**config.mk**
```make
export PLATFORM = ihp-sg13g2
export DESIGN_NAME = bcd_updown_counter_flat
export DESIGN_NICKNAME = d
export VERILOG_FILES = /design/src/rtl/bcd_updown_counter_if.sv /design/src/rtl/bcd_updown_counter.sv /design/src/flat_wrapper.sv
export SDC_FILE = /design/constraint.sdc
export NUM_CORES = 1
export LEC_CHECK = 0
export BUFFER_PORTS_ARGS = -buffer_cell sg13g2_buf_4
export CAP_MARGIN = 5
export CORE_AREA = 18 18 81 84
export CTS_BUF_LIST = sg13g2_buf_16
export CTS_CLUSTER_SIZE = 8
export DETAILED_ROUTE_END_ITERATION = 8
export DIE_AREA = 0 0 99 102
export GPL_TIMING_DRIVEN = 0
export PLACE_DENSITY_LB_ADDON = 0.05
export SLEW_MARGIN = 20
export SYNTH_ARGS = -nofsm -noshare
export SYNTH_HDL_FRONTEND = slang
export SYNTH_SLANG_ARGS = --single-unit
```
**constraint.sdc**
```tcl
create_clock -name CLK -period 1.4 [get_ports CLK]
set_clock_uncertainty 0.05 [all_clocks]
set_input_delay 0.07 -clock CLK [delete_from_list [all_inputs] [get_ports CLK]]
set_output_delay 0.07 -clock CLK [all_outputs]
set_load 0.01 [all_outputs]
```
**src/rtl/bcd_updown_counter_if.sv**
```systemverilog
// ---------------------------------------------------------------------------
// bcd_updown_counter_if
//
// Bundles the control, load and status signals of bcd_updown_counter.
// Clock and reset are not part of the bundle; they stay plain module ports.
//
// Parameters:
//   WIDTH    bits per digit
//   DIGITS   number of cascaded digits
//
// Signals:
//   EN        count enable                          (master -> slave)
//   UP        direction, 1 = up, 0 = down           (master -> slave)
//   LOAD      synchronous parallel load             (master -> slave)
//   LOAD_VAL  load value, one WIDTH field per digit (master -> slave)
//   ONESHOT   1 = stop at terminal count            (master -> slave)
//   out       registered counter value              (slave -> master)
//   TC        terminal count, combinational         (slave -> master)
//   CO        carry/borrow out for cascading        (slave -> master)
//   DONE      sticky one-shot completion flag       (slave -> master)
// ---------------------------------------------------------------------------
interface bcd_updown_counter_if #(
  parameter int WIDTH  = 4,
  parameter int DIGITS = 1
);
  logic                      EN;
  logic                      UP;
  logic                      LOAD;
  logic [DIGITS*WIDTH-1:0]   LOAD_VAL;
  logic                      ONESHOT;
  logic [DIGITS*WIDTH-1:0]   out;
  logic                      TC;
  logic                      CO;
  logic                      DONE;

  modport master (
    output EN, UP, LOAD, LOAD_VAL, ONESHOT,
    input  out, TC, CO, DONE
  );

  modport slave (
    input  EN, UP, LOAD, LOAD_VAL, ONESHOT,
    output out, TC, CO, DONE
  );
endinterface

```
**src/rtl/bcd_updown_counter.sv**
```systemverilog
// ---------------------------------------------------------------------------
// bcd_updown_counter
//
// Cascadable multi-digit modulo-MODULUS up/down counter with synchronous
// load (with per-digit clamping), count enable, direction control and a
// one-shot mode that stops at the terminal count and raises a sticky DONE.
// MODULUS = 10 gives a BCD counter that can drive digit displays directly.
//
// Parameters:
//   WIDTH    bits per digit
//   MODULUS  count modulus per digit, legal range 2 .. 2**WIDTH
//   DIGITS   number of digits; digit 0 is out[WIDTH-1:0]
//
// Ports:
//   CLK      clock, all state changes on the rising edge
//   RESET    synchronous active-high reset (out = 0, DONE = 0)
//   bus      slave side of bcd_updown_counter_if (EN, UP, LOAD, LOAD_VAL,
//            ONESHOT in; out, TC, CO, DONE out)
//
// Priority on each edge: RESET > LOAD > count (EN & ~DONE) > hold.
// TC and CO are combinational from the registered digits, UP, EN and DONE.
// ---------------------------------------------------------------------------
module bcd_updown_counter #(
  parameter int WIDTH   = 4,
  parameter int MODULUS = 10,
  parameter int DIGITS  = 1
) (
  input  logic                 CLK,
  input  logic                 RESET,
  bcd_updown_counter_if.slave  bus
);

  // Largest legal digit value, and the modulus widened by one bit so that
  // MODULUS = 2**WIDTH stays representable in the clamp comparison.
  localparam logic [WIDTH-1:0] MAX_DIGIT = WIDTH'(MODULUS - 1);
  localparam logic [WIDTH:0]   MOD_EXT   = (WIDTH + 1)'(MODULUS);

  logic [WIDTH-1:0]        term_val;
  logic [DIGITS-1:0]       at_term;
  // chain[k] = all digits below k sit at the terminal value, so digit k
  // steps; chain[DIGITS] is the whole-counter terminal count.
  logic [DIGITS:0]         chain;
  logic [DIGITS*WIDTH-1:0] out_vec;
  logic                    step_en;
  logic                    freeze;
  logic                    done_reg;
  logic                    done_next;

  assign term_val = bus.UP ? MAX_DIGIT : '0;
  assign chain[0] = 1'b1;
  assign step_en  = bus.EN & ~done_reg;
  // In one-shot mode the step taken at terminal count leaves out unchanged
  // and sets DONE instead of wrapping.
  assign freeze   = bus.ONESHOT & chain[DIGITS];

  genvar gi;
  generate
    for (gi = 0; gi < DIGITS; gi++) begin : g_digit
      logic [WIDTH-1:0] digit_reg;
      logic [WIDTH-1:0] digit_next;
      logic [WIDTH-1:0] load_field;
      logic [WIDTH-1:0] load_clamped;
      logic [WIDTH-1:0] step_val;

      assign load_field   = bus.LOAD_VAL[gi*WIDTH +: WIDTH];
      assign load_clamped = ({1'b0, load_field} >= MOD_EXT) ? MAX_DIGIT : load_field;
      assign at_term[gi]  = (digit_reg == term_val);
      assign chain[gi+1]  = chain[gi] & at_term[gi];

      always_comb begin
        step_val = digit_reg;
        if (bus.UP) begin
          step_val = at_term[gi] ? '0 : digit_reg + 1'b1;
        end else begin
          step_val = at_term[gi] ? MAX_DIGIT : digit_reg - 1'b1;
        end
      end

      always_comb begin
        digit_next = digit_reg;
        if (bus.LOAD) begin
          digit_next = load_clamped;
        end else if (step_en && !freeze && chain[gi]) begin
          digit_next = step_val;
        end
      end

      always_ff @(posedge CLK) begin
        if (RESET) begin
          digit_reg <= '0;
        end else begin
          digit_reg <= digit_next;
        end
      end

      assign out_vec[gi*WIDTH +: WIDTH] = digit_reg;
    end
  endgenerate

  always_comb begin
    done_next = done_reg;
    if (bus.LOAD) begin
      done_next = 1'b0;
    end else if (step_en && freeze) begin
      done_next = 1'b1;
    end
  end

  always_ff @(posedge CLK) begin
    if (RESET) begin
      done_reg <= 1'b0;
    end else begin
      done_reg <= done_next;
    end
  end

  assign bus.out  = out_vec;
  assign bus.TC   = chain[DIGITS];
  assign bus.CO   = chain[DIGITS] & step_en;
  assign bus.DONE = done_reg;

endmodule

```
**src/flat_wrapper.sv**
```systemverilog
// flat-port wrapper written by rule: the top's interface ports become plain ports
module bcd_updown_counter_flat 
#(
  parameter int WIDTH   = 4,
  parameter int MODULUS = 10,
  parameter int DIGITS  = 1
)
  (CLK, RESET, bus_EN, bus_UP, bus_LOAD, bus_LOAD_VAL, bus_ONESHOT, bus_out, bus_TC, bus_CO, bus_DONE);
  bcd_updown_counter_if #(.WIDTH(WIDTH), .DIGITS(DIGITS)) bus_i ();
  input  logic CLK;
  input  logic RESET;
  input wire logic [$bits(bus_i.EN)-1:0] bus_EN;
  input wire logic [$bits(bus_i.UP)-1:0] bus_UP;
  input wire logic [$bits(bus_i.LOAD)-1:0] bus_LOAD;
  input wire logic [$bits(bus_i.LOAD_VAL)-1:0] bus_LOAD_VAL;
  input wire logic [$bits(bus_i.ONESHOT)-1:0] bus_ONESHOT;
  output wire logic [$bits(bus_i.out)-1:0] bus_out;
  output wire logic [$bits(bus_i.TC)-1:0] bus_TC;
  output wire logic [$bits(bus_i.CO)-1:0] bus_CO;
  output wire logic [$bits(bus_i.DONE)-1:0] bus_DONE;
  assign bus_i.EN = bus_EN;
  assign bus_i.UP = bus_UP;
  assign bus_i.LOAD = bus_LOAD;
  assign bus_i.LOAD_VAL = bus_LOAD_VAL;
  assign bus_i.ONESHOT = bus_ONESHOT;
  assign bus_out = bus_i.out;
  assign bus_TC = bus_i.TC;
  assign bus_CO = bus_i.CO;
  assign bus_DONE = bus_i.DONE;
  bcd_updown_counter #(.WIDTH(WIDTH), .MODULUS(MODULUS), .DIGITS(DIGITS)) u_core (.CLK(CLK), .RESET(RESET), .bus(bus_i));
endmodule
```
==> Implementation_results.wiki, run 1 <==
{| class="wikitable"
! Metric !! Value
|-
| HPWL after detailed placement || 1.68 mm
|-
| Synthesis Warnings || 1
|-
| Hold path startpoint || RESET
|-
| Total negative setup slack || 0 ps
|-
| Number of max-fanout violations in the final report || 0
|-
| Resized Gates After CTS || 0
|-
| Part of the total power dissipated in the clock network || 0.537
|-
| Vias after detailed routing || 522
|-
| Hold Path Depth || 2
|-
| Height of the chip || 102 um
|-
| Power density relative to cell area || 542 nW/um^2
|-
| Synth Instances || 63
|-
| Sw frac || 0.179
|-
| Source-to-sink clock delay at the later pin of the worst-skew pair || 120 ps
|-
| Final ANT Viol Nets || 0
|-
| First-pass GRT wire length || 3.40 mm
|-
| TritonCTS clock tree || built
|-
| Global route total overflow || 0
|-
| Cell type with the largest total area after synthesis || dfrbpq_1
|-
| Power share of the combinational group || 0.171
|-
| Ordered list of cells on the worst path || buf_4, buf_1, nand3_1, a21oi_2, a21o_2, xor2_1, a221oi_1
|-
| Data required time of the critical path || 1330 ps
|-
| Maximum number of pins on one net before global-route repair || 9
|-
| Rel. slew slack || 0.939
|-
| Least-Margin Pin Slew || 153 ps
|-
| Number of synthesized register bits || 5
|-
| Post-synth top area share || 0.279
|-
| Maximum root-to-sink buffer count || 2
|-
| Std-Cell Core Area || 4010 um^2
|-
| Count of pins over their slew limit || 0
|-
| Category of the critical setup timing path || reg -> reg
|-
| Port buffer count || 16
|-
| Die Width || 99 um
|-
| Setup slack of the critical path after layout || 142 ps
|-
| Clock input transition at the sequential cells of the worst setup and hold paths || 20 ps
|-
| Portion of total power attributed to sequential cells || 0.293
|-
| Post-route fraction of the period consumed by the critical path || 0.899
|-
| Remaining routing DRC violations || 0
|-
| Biggest cell delay along the critical path || 190 ps
|-
| Setup fix buffers added after clock tree synthesis || 0
|-
| Maxcap violations || 0
|-
| Critical Path Source || u_core.bus.out[3]
|-
| H-tree Lvls || 1
|-
| FF-to-FF Start || u_core.bus.out[3]
|-
| Number of clock sinks || 5
|-
| Number of hold violations in the final report || 0
|-
| Static leakage power || 176 nW
|-
| Startpoint type of the worst setup path || register
|-
| Post-Place Cells || 88
|-
| Fmax || 795 MHz
|-
| Clock buffers created by TritonCTS || 3
|-
| CP Max Fanout || 8
|-
| Tapcells inserted || 0
|-
| I/O pin cnt || 17
|-
| Via/cell ratio || 5.67
|-
| Number of distinct standard cells referenced by the synthesized netlist || 28
|-
| Gpl congestion || 0.474
|-
| Global-route usage over all layers || 0.0310
|-
| VDD IR max || 0.460 mV
|-
| Number of antenna violations at the first check in global routing || 0
|-
| Outcome || finished clean
|-
| Final routed wire length divided by cell count || 22.0 um
|-
| Number of global-route vias before repair || 540
|-
| Final cell area excluding filler cells || 1320 um^2
|-
| Most used DFF post-synth || dfrbpq_1
|-
| Final std cells w/o fill || 92
|-
| Endpoint arrival time on the critical path || 1190 ps
|-
| Proportion of layout cells with a drive suffix above 1 || 0.283
|-
| Cell area after technology mapping || 878 um^2
|-
| Number of hold-repair buffers added at the cts stage || 0
|-
| Root cell of the clock tree || buf_16
|-
| Period minus WS final || 1260 ps
|-
| Nets || 103
|-
| Total setup violations reported at the end of the flow || 0
|-
| Number of antenna cells inserted || 0
|-
| Worst slack on hold paths || 58.4 ps
|-
| Sequential cell area fraction in the yosys report || 0.279
|-
| 1st-pass router iterations || 4
|-
| Main area contributors after synthesis || dfrbpq_1 (28%), buf_16 (5.2%), nand3_1 (5.2%)
|-
| Cell depth of the worst flop-to-flop path || 7
|-
| Die ar. || 10100 um^2
|-
| Cell with the largest stage delay on the worst path || dfrbpq_1
|-
| Area growth from synthesis to layout || 50.2%
|-
| Post-detailed-routing wire length || 2.02 mm
|-
| DR iter-0 viols || 42
|-
| Starting Density || 0.219
|-
| Pre-CTS setup slack || 82.4 ps
|-
| Number of rows in the core area || 17
|-
| Unrepaired setup endpoints after global routing || no
|-
| Internal || 587 uW
|-
| Most common library cell in the layout ignoring fill and taps || buf_4
|-
| Category of the worst setup path capture point || register
|-
| Switching power of the nets || 128 uW
|-
| Mean post-synth cell area || 13.9 um^2
|-
| Type of the most critical hold path || in -> reg
|-
| Instance area at placement || 1180 um^2
|-
| Most frequent cells in the layout || buf_4 (18), nand3_1 (5), nor2b_1 (5), dfrbpq_1 (5), tiehi (5)
|}
## cell families (layout without fill, tap and decap cells)
group                  Yosys count  after routing  share of synthesized area
AO/OA/AOI/OAI                   15             15                      0.196
AND/OR/NAND/NOR                 32             32                      0.349
multiplexers                     1              1                     0.0207
flip-flops                       5              5                      0.279
XOR/XNOR                         2              2                     0.0331
buffers and inverters            7             32                      0.114
other                            1              5                    0.00826
## critical path: cells and delay by family (launching register included)
family / cells / cell delay [ps]
xor gates and xnor gates: 1 / 70
DFF: 1 / 190
buffers and inverters: 2 / 250
and+or+nand+nor: 1 / 120
AOI/OAI and AO/OA: 3 / 430
## worst paths after layout
path,to,slack (ps)
worst min register to register,u_core.bus.DONE,280
worst min-delay path,u_core.bus.out[1],60
worst max register to register,u_core.bus.out[0],140
worst max-delay path,u_core.bus.out[0],140
## state kept, by name (all words and copies together) (netlist names)
signal           flops
u_core.bus.out       4
u_core.bus.DONE      1
## layer usage
metal	vias to the layer above	routed length, um	track usage
Metal5	-	0	0
Metal4	0	0	0
Metal3	0	951	0.0487
Metal2	238	1070	0.0780
Metal1	284	-	-
## cells in the mapped netlist (2+ instances only)
cell,instances
nor4_1,3
nand2b_1,4
a21o_1,2
or4_1,2
nand2_1,2
nor2b_1,5
o21ai_1,3
nand3_1,5
inv_1,3
xor2_1,2
and2_1,2
a21oi_1,4
dfrbpq_1,5
or2_1,2
buf_4,2
nor2_1,3
a221oi_1,3
## area by class of cell
cell class / instances / area [um^2]
plain buffers: 4 / 83.5
clock buffers: 3 / 136
clock inverters: 1 / 5.44
fillers: 282 / 2690
inverters: 3 / 16.3
multi-input cells: 50 / 526
flip-flops and latches: 5 / 245
tie cells: 5 / 36.3
repair buffers: 21 / 270
## power groups by stage
stage                     Sequential [mW]  Combinational, mW  Clock (mW)
after floorplan                     0.211             0.0690           0
after global placement              0.210              0.120           0
after detailed placement            0.210              0.123           0
after CTS                           0.209              0.124       0.389
after global routing                0.210              0.136       0.396
final                               0.209              0.122       0.383
## per-stage QoR
step / total power, mW / utilization
global route: 0.742 / 0.329
global placement: 0.330 / 0.284
detailed placement: 0.333 / 0.293
CTS: 0.722 / 0.329
floorplan: 0.280 / -
finish: 0.714 / 0.329
(Power assumes the default switching activity.)
==> run 2: changes to the inputs <==
Settings changed: ABC_AREA from default to 1, CTS_CLUSTER_DIAMETER from default to 120.
==> run 2 against run 1 <==
  * Count of clock-buffer cells in the layout unchanged
  * Utilization decreased by 2.1 points
  * Wire length decreased by 8.6%
  * Register-to-register slack improved by 140 ps
  * Final cell count increased by 5.4%
  * Sequential share of layout area increased by 1.3 points
  * Via count decreased by 11%
  * Worst hold slack improved by 36 ps
  * Non-clock buffer count decreased by 8
  * First-iteration DRC count decreased by 40%
  * Sequential power increased by 4%
  * Critical path depth unchanged
==> Implementation_results.wiki, run 2 <==
{| class="wikitable"
! Metric !! Value
|-
| Outcome || finished clean
|-
| Global-route usage over all layers || 0.0291 (-0.00188)
|-
| Cell class contributing the biggest share of worst-path delay || simple AND/OR/NAND/NOR gates
|-
| Vias after detailed routing || 467 (-11%)
|-
| Most frequent cells in the layout || nand2_1 (17), buf_4 (16), nor2_1 (8), nand3_1 (7)
|-
| Final ANT Viol Nets || 0 (unchanged)
|-
| Final Total Pwr || 712 uW (-0.32%)
|-
| Cell type with the largest total area after synthesis || dfrbpq_1
|-
| Most used DFF post-synth || dfrbpq_1
|-
| VDD IR max || 5.34 mV (+1100%)
|-
| Most numerous cell types in the synthesized netlist || nand2_1 (17), nor2_1 (8), nand3_1 (7)
|-
| Biggest cell delay along the critical path || 270 ps (+80 ps)
|-
| Tapcells inserted || 0 (unchanged)
|-
| Post-Place Cells || 93 (+5.7%)
|-
| Startpoint type of the worst setup path || register
|-
| Pre-CTS setup slack || 276 ps (+194 ps)
|-
| Total negative setup slack || 0 ps (unchanged)
|-
| H-tree Lvls || 1 (unchanged)
|-
| Least-Margin Pin Slew || 169 ps (+16.1 ps)
|-
| Main area contributors after synthesis || dfrbpq_1 (30%), nand2_1 (15%), nand3_1 (7.7%)
|-
| Resized Gates After CTS || 0 (unchanged)
|-
| DR iter-0 viols || 25 (-40%)
|-
| Number of synthesized register bits || 5 (unchanged)
|-
| Type of the most critical hold path || in -> reg
|-
| Post-synth top area share || 0.297 (+0.0178)
|-
| Global route total overflow || 0 (unchanged)
|-
| Data required time of the critical path || 1350 ps (+20 ps)
|-
| Port buffer count || 16 (unchanged)
|-
| Fillers || 291 (+3.2%)
|-
| Metal3 routed wirelength || 775 um (-19%)
|-
| Final cell area excluding filler cells || 1240 um^2 (-6.3%)
|-
| Rel. slew slack || 0.932 (-0.00640)
|-
| I/O pin cnt || 17 (unchanged)
|-
| Dominant cell type by count on the critical path || nand2_2
|-
| Synthesis Warnings || 1 (unchanged)
|-
| Static leakage power || 179 nW (+1.6%)
|-
| Number of max-fanout violations in the final report || 0 (unchanged)
|-
| Total setup violations reported at the end of the flow || 0 (unchanged)
|-
| CP Max Fanout || 7 (-1)
|-
| Period minus WS final || 1110 ps (-144 ps)
|-
| Number of antenna cells inserted || 0 (unchanged)
|-
| Setup slack of the critical path after layout || 286 ps (+144 ps)
|-
| Setup fix buffers added after clock tree synthesis || 0 (unchanged)
|-
| Post-detailed-routing wire length || 1.85 mm (-8.6%)
|-
| Gpl congestion || 0.452 (-4.8%)
|-
| Height of the chip || 102 um (unchanged)
|-
| Maximum number of pins on one net before global-route repair || 9 (unchanged)
|-
| Category of the worst setup path capture point || register
|-
| TritonCTS clock tree || built
|-
| Number of global-route vias before repair || 546 (+1.1%)
|-
| Clock input transition at the sequential cells of the worst setup and hold paths || 20 ps (about the same)
|-
| Cell with the largest stage delay on the worst path || dfrbpq_1
|-
| Power density relative to cell area || 576 nW/um^2 (+6.4%)
|-
| 1st-pass router iterations || 2 (-2)
|-
| Metal4 WL || 3 um (+3 um)
|-
| Mean post-synth cell area || 11.5 um^2 (-18%)
|-
| Clock buffers created by TritonCTS || 3 (unchanged)
|-
| DRT Metal2 WL || 1.07 mm (unchanged)
|-
| Area growth from synthesis to layout || 49.7%
|-
| First-pass GRT wire length || 3.21 mm (-5.5%)
|-
| Cell area after technology mapping || 826 um^2 (-6.0%)
|-
| Fmax || 897 MHz (+13%)
|-
| Via/cell ratio || 4.81 (-15%)
|-
| Source-to-sink clock delay at the later pin of the worst-skew pair || 120 ps (about the same)
|-
| Number of clock sinks || 5 (unchanged)
|-
| Die ar. || 10100 um^2 (unchanged)
|-
| Number of antenna violations at the first check in global routing || 0 (unchanged)
|-
| Std-Cell Core Area || 4010 um^2 (unchanged)
|-
| Post-route fraction of the period consumed by the critical path || 0.796 (-0.103)
|-
| Most common library cell in the layout ignoring fill and taps || nand2_1
|-
| Maximum root-to-sink buffer count || 2 (unchanged)
|-
| Starting Density || 0.206 (-0.0131)
|-
| Final std cells w/o fill || 97 (+5.4%)
|-
| Synth Instances || 72 (+14%)
|-
| Number of rows in the core area || 17 (unchanged)
|-
| Number of flip-flops in the largest register || 4 (unchanged)
|-
| Count of pins over their slew limit || 0 (unchanged)
|-
| Unrepaired setup endpoints after global routing || no
|-
| Number of hold violations in the final report || 0 (unchanged)
|-
| Category of the critical setup timing path || reg -> reg
|-
| Nets || 108 (+4.9%)
|-
| HPWL after detailed placement || 1.65 mm (-2.2%)
|-
| Sequential cell area fraction in the yosys report || 0.297 (+0.0178)
|-
| Cell with the most instances after synthesis || nand2_1
|-
| Die Width || 99 um (unchanged)
|-
| Worst path buffer plus inverter count || 0 (-2)
|-
| Proportion of layout cells with a drive suffix above 1 || 0.299 (+0.0164)
|-
| Ordered list of cells on the worst path || xor2_1, nor2_2, nand3_1, nand2_2, nand2_2, a21oi_2, nor2b_1
|-
| Final routed wire length divided by cell count || 19.1 um (-13%)
|-
| Endpoint arrival time on the critical path || 1060 ps (-130 ps)
|-
| Remaining routing DRC violations || 0 (unchanged)
|-
| Root cell of the clock tree || buf_16
|-
| Number of distinct standard cells referenced by the synthesized netlist || 20 (-29%)
|-
| Number of hold-repair buffers added at the cts stage || 0 (unchanged)
|-
| Instance area at placement || 1090 um^2 (-6.9%)
|-
| Maxcap violations || 0 (unchanged)
|}
==> run 2: cell families (layout without fill, tap and decap cells) <==
group / count (synthesis) / after routing / share of synthesized area
xor gates and xnor gates: 4 / 4 / 0.0703
DFF: 5 / 5 / 0.297
and+or+nand+nor: 45 / 45 / 0.455
AOI/OAI and AO/OA: 8 / 8 / 0.0967
other: 1 / 5 / 0.00879
buffers and inverters: 9 / 30 / 0.0725
==> run 2: tightest hold or removal path: stages <==
cell and delay, ps:
buf_4 70, a21oi_2 30, nor2b_1 60
==> run 2: layout make-up <==
type / count / area, um^2 / area share
Multi-Input combinational cell: 57 / 513 / 0.416
Clock buffer: 3 / 136 / 0.110
Inverter: 9 / 59.9 / 0.0485
Clock inverter: 1 / 5.44 / 0.00441
Timing Repair Buffer: 17 / 240 / 0.194
Tie cell: 5 / 36.3 / 0.0294
Sequential cell: 5 / 245 / 0.198
==> run 2: worst paths after layout <==
check                         start                 to  slack, ps  cells after the start
setup / recovery  u_core.bus.out[0]  u_core.bus.out[0]        290                      7
hold / removal                RESET  u_core.bus.out[0]         90                      3
setup reg to reg  u_core.bus.out[0]  u_core.bus.out[0]        290                      7
hold reg to reg     u_core.bus.DONE    u_core.bus.DONE        260                      2
==> run 2: stage by stage <==
step                       util  hold WS [ps]
final                     0.308          94.4
after floorplan               -           129
after global placement    0.271           213
after detailed placement  0.273           214
after global routing      0.308           105
after CTS                 0.308          92.4
==> run 2: report_power, final <==
group	switching, mW	internal [mW]	total [mW]
combinational	0.0584	0.0595	0.118
clock	0.0642	0.313	0.377
sequential	0.0103	0.207	0.217
total	0.133	0.579	0.712
==> run 2: metal layers <==
metal / share of wire / track usage / vias up
Metal3: 0.42 / 0.0420 / 2
Metal4: 0.0016 / 0 / 0
Metal5: 0 / 0 / -
Metal1: - / - / 280
Metal2: 0.58 / 0.0780 / 185
==> run 3: changes to the inputs <==
Clock period 1.4 ns to 0.9 ns, I/O delays scaled along.
==> run 3 against run 2 <==
  * The flow now finishes with violations (negative setup slack)
  * Global-route usage about the same
  * Sequential cell count did not move
  * Critical path depth is 1 higher
  * Maximum frequency increased by 6.8%
  * Cell area up 10%
  * Non-clock buffer count increased by 13
==> Implementation_results.wiki, run 3 (synthesized netlist as in run 2, its figures left out) <==
{| class="wikitable"
! Metric !! Value
|-
| Outcome || finished with violations
|-
| Failing checks || negative setup slack
|-
| Critical Path Source || u_core.bus.out[0]
|-
| Sequential cell area || 252 um^2 (+3.0%)
|-
| Power share of the combinational group || 0.198 (+0.032)
|-
| CP Max Fanout || 5 (-2)
|-
| Root cell of the clock tree || buf_16
|-
| Remaining routing DRC violations || 0 (unchanged)
|-
| H-tree Lvls || 1 (unchanged)
|-
| Std-Cell Core Area || 4010 um^2 (unchanged)
|-
| Reg2reg end || u_core.bus.out[3]
|-
| Ordered list of cells on the worst path || xor2_1, nor2_2, nand3_1, nand2_2, buf_1, nor3_2, nor2_1, nor2b_1
|-
| Rel. slew slack || 0.938 (+0.00563)
|-
| Core Util, Final || 0.340 (+0.0321)
|-
| Clock input transition at the sequential cells of the worst setup and hold paths || 20 ps (about the same)
|-
| TritonCTS clock tree || built
|-
| First-pass GRT wire length || 3.30 mm (+2.7%)
|-
| Height of the chip || 102 um (unchanged)
|-
| Global route total overflow || 0 (unchanged)
|-
| Total negative setup slack || -620 ps (-620 ps)
|-
| Proportion of layout cells with a drive suffix above 1 || 0.336 (+0.0374)
|-
| Area taken by multi-input logic gates || 524 um^2 (+2.1%)
|-
| Number of hold-repair buffers added at the cts stage || 0 (unchanged)
|-
| Internal || 934 uW (+61%)
|-
| Unrepaired setup endpoints after global routing || yes
|-
| Static leakage power || 172 nW (-4.1%)
|-
| Setup slack of the critical path after layout || -144 ps (-430 ps)
|-
| Final routed wire length divided by cell count || 18.5 um (-2.8%)
|-
| Clock buffers created by TritonCTS || 3 (unchanged)
|-
| Number of hold violations in the final report || 0 (unchanged)
|-
| Number of flip-flops in the largest register || 4 (unchanged)
|-
| Count of pins over their slew limit || 0 (unchanged)
|-
| End point of the critical path || u_core.bus.out[3]
|-
| Via/cell ratio || 4.65 (-3.3%)
|-
| Final Total Pwr || 1.16 mW (+62%)
|-
| Fillers || 289 (-0.69%)
|-
| Metal4 WL || 5 um (+67%)
|-
| Port buffer count || 16 (unchanged)
|-
| I/O pin cnt || 17 (unchanged)
|-
| Power density relative to cell area || 847 nW/um^2 (+47%)
|-
| Internal reg-to-reg setup slack || -140 ps (-430 ps)
|-
| Category of the worst setup path capture point || register
|-
| Area growth from synthesis to layout || 65.3%
|-
| Sw frac || 0.192 (+0.00544)
|-
| Switching power of the nets || 222 uW (+67%)
|-
| Number of rows in the core area || 17 (unchanged)
|-
| DR iter-0 viols || 25 (unchanged)
|-
| Total setup violations reported at the end of the flow || 7 (+7)
|-
| Global-route usage over all layers || 0.0292 (+0.000104)
|-
| Topmost layer with routed signal wires || Metal4
|-
| Source-to-sink clock delay at the later pin of the worst-skew pair || 110 ps (about the same)
|-
| Worst path buffer plus inverter count || 1 (+1)
|-
| Maxcap violations || 0 (unchanged)
|-
| Most common library cell in the layout ignoring fill and taps || nand2_1
|-
| VDD IR max || 5.27 mV (-1.2%)
|-
| DRT Metal2 WL || 1.26 mm (+18%)
|-
| Number of max-fanout violations in the final report || 0 (unchanged)
|-
| Number of global-route vias before repair || 542 (-0.73%)
|-
| Startpoint type of the worst setup path || register
|-
| Total number of cells along the worst setup path || 8 (+1)
|-
| Type of the most critical hold path || in -> reg
|-
| Nets || 121 (+12%)
|-
| Maximum root-to-sink buffer count || 2 (unchanged)
|-
| Least-Margin Pin Slew || 155 ps (-14.1 ps)
|-
| Biggest cell delay along the critical path || 200 ps (-70 ps)
|-
| Pre-CTS setup slack || -156 ps (-432 ps)
|-
| FF-to-FF Start || u_core.bus.out[0]
|-
| Vias after detailed routing || 512 (+9.6%)
|-
| Cell depth of the worst flop-to-flop path || 8 (+1)
|-
| Starting Density || 0.206 (unchanged)
|-
| Fmax || 958 MHz (+6.8%)
|-
| Instance area at placement || 1100 um^2 (+0.50%)
|-
| Post-detailed-routing wire length || 2.04 mm (+10%)
|-
| 1st-pass router iterations || 3 (+1)
|-
| Gpl congestion || 0.455 (+0.78%)
|-
| Post-route fraction of the period consumed by the critical path || 1.16 (+0.364)
|-
| Maximum number of pins on one net before global-route repair || 9 (unchanged)
|-
| Portion of total power attributed to sequential cells || 0.295 (-0.010)
|-
| Endpoint arrival time on the critical path || 990 ps (-70 ps)
|-
| Final ANT Viol Nets || 0 (unchanged)
|-
| Die Width || 99 um (unchanged)
|-
| Part of the total power dissipated in the clock network || 0.508 (-0.021)
|-
| Cell with the largest stage delay on the worst path || dfrbpq_2
|-
| Number of antenna violations at the first check in global routing || 0 (unchanged)
|-
| Metal3 routed wirelength || 773 um (-0.26%)
|-
| Data required time of the critical path || 840 ps (-510 ps)
|-
| Most frequent cells in the layout || nand2_1 (17), buf_4 (15), buf_1 (12), nand3_1 (7), nor2_1 (7)
|-
| HPWL after detailed placement || 1.66 mm (+0.80%)
|-
| Period minus WS final || 1040 ps (-70.5 ps)
|-
| Tapcells inserted || 0 (unchanged)
|-
| Final cell area excluding filler cells || 1360 um^2 (+10%)
|-
| Cell class contributing the biggest share of worst-path delay || simple AND/OR/NAND/NOR gates
|-
| Die ar. || 10100 um^2 (unchanged)
|-
| Number of antenna cells inserted || 0 (unchanged)
|-
| Number of clock sinks || 5 (unchanged)
|-
| Category of the critical setup timing path || reg -> reg
|}
[run 3: cell count changes in the layout (fill, tap and decap cells not counted), moves of 2 or more]
cell | previous run | this run
buf_1 | 1 | 12
dfrbpq_1 | 5 | 1
dfrbpq_2 | 0 | 4
buf_2 | 0 | 2
[run 3: through the flow]
| stage | instances | hold slack [ps] |
|---|---|---|
| 6_report | 110 | 63.4 |
| 2_1_floorplan | 76 | 104 |
| 3_5_place_dp | 93 | 189 |
| 5_1_grt | 110 | 78.8 |
| 4_1_cts | 102 | 67.6 |
| 3_3_place_gp | 92 | 189 |
[run 3: final cells by class]
type,instances,share of cell area
multi-input cells,57,0.384
tie cells,5,0.0266
repair buffers,30,0.254
flip-flops and latches,5,0.185
clock buffers,3,0.0997
clock inverters,1,0.00399
inverters,9,0.0465
[run 3: timing repair]
action,4_1_cts,5_1_grt
cloned,0,0
pin swaps,4,6
endpoints found under the setup margin,7,7
gates resized for setup,1,6
setup buffers,5,8
[run 3: per-layer routing]
layer | vias to the layer above | GRT usage
Metal1 | 306 | -
Metal2 | 204 | 0.0799
Metal3 | 2 | 0.0409
Metal4 | 0 | 0
Metal5 | - | 0
[run 3: how the worst min path moves through the flow]
stage / depth (start not counted) / start / end / slack [ps]
after detailed placement: 3 / bus_EN / u_core.bus.DONE / 190
after global placement: 3 / bus_EN / u_core.bus.DONE / 190
after global routing: 3 / bus_EN / u_core.bus.DONE / 80
after CTS: 3 / bus_EN / u_core.bus.DONE / 70
final: 3 / bus_EN / u_core.bus.DONE / 60
after floorplan: 2 / bus_EN / u_core.bus.DONE / 100
[run 3: worst reg2reg max path: stages, from the launching register on]
cell      delay [ps]
dfrbpq_2         200
xor2_1           140
nor2_2            70
nand3_1           60
nand2_2           80
buf_1            100
nor3_2           110
nor2_1            60
nor2b_1           50
[run 3: power groups by stage]
stage	combinational, mW	sequential, mW	clock, mW
finish	0.228	0.340	0.587
global route	0.257	0.342	0.607
CTS	0.204	0.339	0.591
detailed placement	0.185	0.344	0
global placement	0.186	0.344	0
floorplan	0.104	0.342	0
